**src/rtl/fixedpoint_divider.sv**
```systemverilog
// Sequential signed restoring divider: full-width dividend by narrow divisor,
// truncating toward zero, with saturation and divide-by-zero flags.
module fixedpoint_divider #(
  parameter int WIDTH_INPUT  = 16,
  parameter int WIDTH_OUTPUT = 32
) (
  input  logic                    clk_i,
  input  logic                    rst_ni,
  input  logic                    valid_i,
  output logic                    ready_o,
  input  logic [WIDTH_OUTPUT-1:0] dividend_i,
  input  logic [WIDTH_INPUT-1:0]  divisor_i,
  output logic                    valid_o,
  input  logic                    ready_i,
  output logic [WIDTH_INPUT-1:0]  quotient_o,
  output logic [WIDTH_INPUT-1:0]  remainder_o,
  output logic                    overflow_o,
  output logic                    div_zero_o
);

  localparam int WI    = WIDTH_INPUT;
  localparam int WO    = WIDTH_OUTPUT;
  localparam int CNT_W = $clog2(WIDTH_INPUT + 1);

  typedef enum logic [1:0] {IDLE, CALC, FIX, DONE} state_t;

  state_t state_q, state_d;

  // Most positive / most negative representable quotient.
  function automatic logic [WI-1:0] sat_limit(input logic neg);
    return neg ? {1'b1, {(WI-1){1'b0}}} : {1'b0, {(WI-1){1'b1}}};
  endfunction

  function automatic logic [WI-1:0] apply_sign(input logic [WI-1:0] mag, input logic neg);
    return neg ? (~mag + WI'(1)) : mag;
  endfunction

  function automatic logic quot_ovf(input logic [WI-1:0] mag, input logic neg);
    return neg ? (mag[WI-1] && (|mag[WI-2:0])) : mag[WI-1];
  endfunction

  logic signed [WO-1:0] dividend_s;
  logic signed [WI:0]   divisor_s;
  logic [WO-1:0]        n_abs;
  logic [WI:0]          d_abs;
  logic                 early_ovf;

  assign dividend_s = dividend_i;
  assign divisor_s  = {divisor_i[WI-1], divisor_i};
  assign n_abs      = dividend_s[WO-1] ? (~dividend_i + WO'(1)) : dividend_i;
  assign d_abs      = divisor_s[WI] ? (~divisor_s + (WI+1)'(1)) : divisor_s;
  assign early_ovf  = {1'b0, n_abs} >= {d_abs, {WI{1'b0}}};

  // Operands captured at accept (_p0), iteration state (_p1).
  logic [WI-1:0]    n_low_p0;
  logic [WI:0]      d_mag_p0;
  logic             q_neg_p0;
  logic             r_neg_p0;
  logic             zero_p0;
  logic             eovf_p0;
  logic [WI:0]      rem_p1;
  logic [WI-1:0]    quo_p1;
  logic [CNT_W-1:0] cnt_p1;

  logic [WI+1:0]    trial;
  logic [WI+1:0]    diff;
  logic             take;
  logic             last_step;

  assign trial     = {rem_p1, n_low_p0[WI-1]};
  assign diff      = trial - {1'b0, d_mag_p0};
  assign take      = trial >= {1'b0, d_mag_p0};
  assign last_step = (cnt_p1 == CNT_W'(WI - 1));

  logic [WI-1:0] q_fix;
  logic [WI-1:0] r_fix;
  logic          ovf_fix;
  logic          dz_fix;

  // Zero divisor beats overflow; overflow beats the iterated result.
  always_comb begin
    q_fix   = apply_sign(quo_p1, q_neg_p0);
    r_fix   = apply_sign(rem_p1[WI-1:0], r_neg_p0);
    ovf_fix = 1'b0;
    dz_fix  = 1'b0;
    if (zero_p0) begin
      q_fix  = sat_limit(r_neg_p0);
      r_fix  = '0;
      dz_fix = 1'b1;
    end else if (eovf_p0 || quot_ovf(quo_p1, q_neg_p0)) begin
      q_fix   = sat_limit(q_neg_p0);
      r_fix   = '0;
      ovf_fix = 1'b1;
    end
  end

  assign ready_o = (state_q == IDLE);

  always_ff @(posedge clk_i or negedge rst_ni) begin
    if (!rst_ni) state_q <= IDLE;
    else         state_q <= state_d;
  end

  always_comb begin
    state_d = state_q;
    case (state_q)
      IDLE:    if (valid_i) state_d = CALC;
      CALC:    if (last_step) state_d = FIX;
      FIX:     state_d = DONE;
      DONE:    if (ready_i) state_d = IDLE;
      default: state_d = IDLE;
    endcase
  end

  always_ff @(posedge clk_i or negedge rst_ni) begin
    if (!rst_ni) begin
      n_low_p0    <= '0;
      d_mag_p0    <= '0;
      q_neg_p0    <= 1'b0;
      r_neg_p0    <= 1'b0;
      zero_p0     <= 1'b0;
      eovf_p0     <= 1'b0;
      rem_p1      <= '0;
      quo_p1      <= '0;
      cnt_p1      <= '0;
      valid_o     <= 1'b0;
      quotient_o  <= '0;
      remainder_o <= '0;
      overflow_o  <= 1'b0;
      div_zero_o  <= 1'b0;
    end else begin
      case (state_q)
        // Accept: the upper half of |N| seeds the partial remainder, so the
        // WI steps consume only the lower half.
        IDLE: if (valid_i) begin
          n_low_p0 <= n_abs[WI-1:0];
          d_mag_p0 <= d_abs;
          q_neg_p0 <= dividend_s[WO-1] ^ divisor_s[WI];
          r_neg_p0 <= dividend_s[WO-1];
          zero_p0  <= (divisor_i == '0);
          eovf_p0  <= early_ovf;
          rem_p1   <= {1'b0, n_abs[WO-1:WI]};
          quo_p1   <= '0;
          cnt_p1   <= '0;
        end
        // One restoring step per cycle.
        CALC: begin
          rem_p1   <= take ? diff[WI:0] : trial[WI:0];
          quo_p1   <= {quo_p1[WI-2:0], take};
          n_low_p0 <= {n_low_p0[WI-2:0], 1'b0};
          cnt_p1   <= cnt_p1 + CNT_W'(1);
        end
        // Result registers only change here.
        FIX: begin
          quotient_o  <= q_fix;
          remainder_o <= r_fix;
          overflow_o  <= ovf_fix;
          div_zero_o  <= dz_fix;
          valid_o     <= 1'b1;
        end
        DONE: if (ready_i) valid_o <= 1'b0;
        default: ;
      endcase
    end
  end

endmodule
```
**config.mk**
```make
export PLATFORM = ihp-sg13g2
export DESIGN_NAME = fixedpoint_divider
export DESIGN_NICKNAME = d
export VERILOG_FILES = /design/src/rtl/fixedpoint_divider.sv
export SDC_FILE = /design/constraint.sdc
export NUM_CORES = 1
export LEC_CHECK = 0
export BUFFER_PORTS_ARGS = -buffer_cell sg13g2_buf_4
export CAP_MARGIN = 15
export CORE_UTILIZATION = 25
export CTS_CLUSTER_SIZE = 4
export DETAILED_ROUTE_END_ITERATION = 8
export PLACE_DENSITY = 0.4
export SYNTH_ARGS = -nofsm -noshare
export SYNTH_HDL_FRONTEND = slang
export SYNTH_SLANG_ARGS = --single-unit
```
**constraint.sdc**
```tcl
create_clock -name clk_i -period 4.8 [get_ports clk_i]
set_clock_uncertainty 0.1 [all_clocks]
set_input_delay 0.96 -clock clk_i [delete_from_list [all_inputs] [get_ports clk_i]]
set_output_delay 0.96 -clock clk_i [all_outputs]
set_load 0.005 [all_outputs]
```
==> results.json <==
{
  "vdd.ir_drop.worst_v": 0.00534,
  "rows": 62,
  "final.fill_count": 3804,
  "yosys.area_share.simple_pct": 23.6,
  "power_leakage_uw": 2.53,
  "maxClockFrequency_ghz": 0.323,
  "synth_common_cells": "sg13g2_o21ai_1, sg13g2_dfrbpq_1, sg13g2_nand2_1, sg13g2_inv_1, sg13g2_nor2_1",
  "root_buffer": "sg13g2_buf_8",
  "chipHeight_um": 271,
  "outcome": "finished with violations",
  "global_route.usage.metal2_pct": 13.2,
  "cts-buffers-inserted": 17,
  "hold_viol": 0,
  "register_bit_total_from_synthesis": 111,
  "wl_per_cell_um": 29.5,
  "yosys-top-cells-area": "sg13g2_dfrbpq_1, sg13g2_o21ai_1, sg13g2_xnor2_1",
  "path_max_fanout": 7,
  "area_of_the_die_sq_um": 73600,
  "post_synth_xor_area_fraction_pct": 10.1,
  "drt_pre_antenna_iters": 6,
  "crit_arrival_ns": 3.18,
  "max-slew-margin-rel_pct": 70.8,
  "setup_total_negative_slack_ns": 0,
  "post_synth_num_cell_types": 36,
  "critPathLaunchType": "input pin",
  "ys_seq_area_share_pct": 39.0,
  "clock_tree.buffer_depth": 2,
  "power.total_uw": 4500,
  "tritoncts": "built",
  "placed_cells_incl_taps": 1094,
  "via_per_inst": 6.32,
  "mappedNetlistArea_sq_um": 14000,
  "failed_checks": "fanout limit",
  "final.period_utilization_pct": 64.5,
  "path_clk_slew_ns": 0.03,
  "insertedDiodeCount": 0,
  "setup_repair_after_global_routing_missed_its_margin": "no",
  "core_area_sq_um": 55200,
  "detail_route.iter0.violations": 287,
  "port_buffer_count": 87,
  "hpwl_mm": 26.8,
  "post_route_cells_drive_above_1_share_pct": 10.2,
  "route.vias.total": 7033,
  "fanout_violations": 1,
  "synth_top_flop_cell": "sg13g2_dfrbpq_1",
  "synth_compound_gate_area_share_pct": 18.9,
  "netlist.area_leader.share_pct": 39.0,
  "yosysWarningCount": 1,
  "postSynthCellCount": 1001,
  "grt_use_metal3_pct": 10.6,
  "ioPinCount": 88,
  "globalRoute.busiestLayer": "Metal2",
  "power_density_nw_per_um2": 283,
  "die_w_um": 271,
  "tightest_slew_ns": 0.731,
  "worst-setup-path-type": "in2reg",
  "antenna_left": 0,
  "place_congestion": 0.491,
  "synth_comb_area_leader": "simple AND/OR/NAND/NOR gates",
  "critical_path.endpoint_type": "flop",
  "worstHoldPathType": "reg2reg",
  "yosys-mux-area-fraction_pct": 0.390,
  "grt_overflow": 0,
  "synth_fp_nets": 1053,
  "grt_use_total_pct": 5.89,
  "worst_skew_pair.late_latency_ns": 0.30,
  "globalRoutemetal4Util_pct": 0,
  "final_nets": 1165,
  "post_cts.resized_instances": 0,
  "layout-area-overhead-vs-synth_pct": 13.9,
  "grt_antenna_before_repair": 0,
  "cts_hold_buf": 0,
  "clock_sink_count": 111,
  "timing.critical_path.required_ns": 4.88,
  "postCtsSetupBuffers": 0,
  "drv_slew": 0,
  "synth_area_per_cell_sq_um": 13.9,
  "maxCapViolations": 0,
  "grt_max_degree": 17,
  "initial_core_util_pct": 25.3,
  "period_minus_slack_ns": 3.09,
  "floorplan.tapcells": 0,
  "ctsHtreeMaxLevel": 4,
  "holdWs_ns": 0.186,
  "drt_wl_total_mm": 32.8,
  "setup-violations-final": 0,
  "count_leader_synth": "sg13g2_o21ai_1",
  "vias_in_the_first_global_route": 7239,
  "synthDominantAreaCellType": "sg13g2_dfrbpq_1",
  "drc_errors": 0,
  "layoutNonFillerInstCount": 1112,
  "grt_first_pass_wirelength_mm": 50.3
}
-- routing by layer --
layer / up-vias / routed length [um]
Metal1: 3760 / -
Metal2: 3187 / 16200
Metal3: 74 / 16400
Metal4: 12 / 208
Metal5: - / 38
-- worst paths after layout --
check | slack [ns] | depth (start not counted) | startpoint | end
setup / recovery | 1.71 | 13 | dividend_i[0] | eovf_p0
min in group asynchronous | 0.79 | 1 | rst_ni | cnt_p1[3]
setup reg to reg | 2.35 | 12 | quo_p1[1] | remainder_o[11]
hold / removal | 0.19 | 2 | remainder_o[7] | remainder_o[7]
hold reg to reg | 0.19 | 2 | remainder_o[7] | remainder_o[7]
max in group asynchronous | 3.01 | 4 | rst_ni | remainder_o[8]
-- critical path: stages --
cell	delay, ns
sg13g2_buf_4	0.06
sg13g2_or4_1	0.28
sg13g2_nor4_2	0.27
sg13g2_nand4_1	0.40
sg13g2_nor3_1	0.23
sg13g2_nor2_1	0.07
sg13g2_xnor2_1	0.24
sg13g2_nor2_1	0.08
sg13g2_o21ai_1	0.10
sg13g2_nand4_1	0.13
sg13g2_a221oi_1	0.21
sg13g2_o21ai_1	0.10
sg13g2_nand3_1	0.04
-- cells by family (layout without fill, tap and decap cells) --
family	after synthesis	in the layout
DFF	111	111
AOI/OAI and AO/OA	261	261
xor gates and xnor gates	97	97
and+or+nand+nor	370	370
muxes	3	3
buffers and inverters	159	270
-- registers in the layout, indices dropped and copies added, names as in the netlist, 2 cells and up --
register	cells
rem_p1	17
d_mag_p0	16
n_low_p0	16
quo_p1	16
quotient_o	16
remainder_o	16
cnt_p1	5
state_q	2
-- stage by stage --
step | instance area, sq um | setup slack [ns] | utilization, %
5_1_grt | 15900 | 1.41 | 28.8
3_5_place_dp | 15100 | 1.37 | 27.4
3_3_place_gp | 15100 | 1.40 | 27.4
4_1_cts | 15900 | 1.69 | 28.8
2_1_floorplan | 14000 | 1.99 | -
6_report | 15900 | 1.71 | 28.8
-- power by group --
part | switching [uW] | total (uW) | internal [uW]
logic | 838 | 1630 | 791
clock network | 273 | 775 | 500
registers | 244 | 2090 | 1850
-- area by class of cell --
| cell class | instances | area [sq um] | share of cell area, % |
|---|---|---|---|
| clock buffer | 17 | 749 | 4.71 |
| clock inverter | 1 | 5.44 | 0.0342 |
| inverter | 82 | 446 | 2.81 |
| multi-input combinational | 731 | 7400 | 46.5 |
| sequential | 111 | 5440 | 34.2 |
| timing repair buffer | 170 | 1870 | 11.7 |
-- layout by cell type, fill, tap and decap left out --
cell,count
sg13g2_a21o_1,12
sg13g2_a21oi_1,54
sg13g2_a21oi_2,1
sg13g2_a221oi_1,20
sg13g2_a22oi_1,60
sg13g2_and2_1,18
sg13g2_and3_1,2
sg13g2_and4_1,2
sg13g2_buf_1,83
sg13g2_buf_16,16
sg13g2_buf_4,87
sg13g2_buf_8,1
sg13g2_dfrbpq_1,111
sg13g2_inv_1,83
sg13g2_mux2_1,3
sg13g2_nand2_1,104
sg13g2_nand2_2,1
sg13g2_nand2b_1,26
sg13g2_nand2b_2,1
sg13g2_nand3_1,34
sg13g2_nand3b_1,8
sg13g2_nand4_1,22
sg13g2_nor2_1,63
sg13g2_nor2b_1,11
sg13g2_nor2b_2,2
sg13g2_nor3_1,36
sg13g2_nor4_1,8
sg13g2_nor4_2,3
sg13g2_o21ai_1,114
sg13g2_or2_1,8
sg13g2_or2_2,1
sg13g2_or3_1,10
sg13g2_or4_1,10
sg13g2_xnor2_1,59
sg13g2_xor2_1,38
Note: power is estimated with default switching activity, not from simulation.
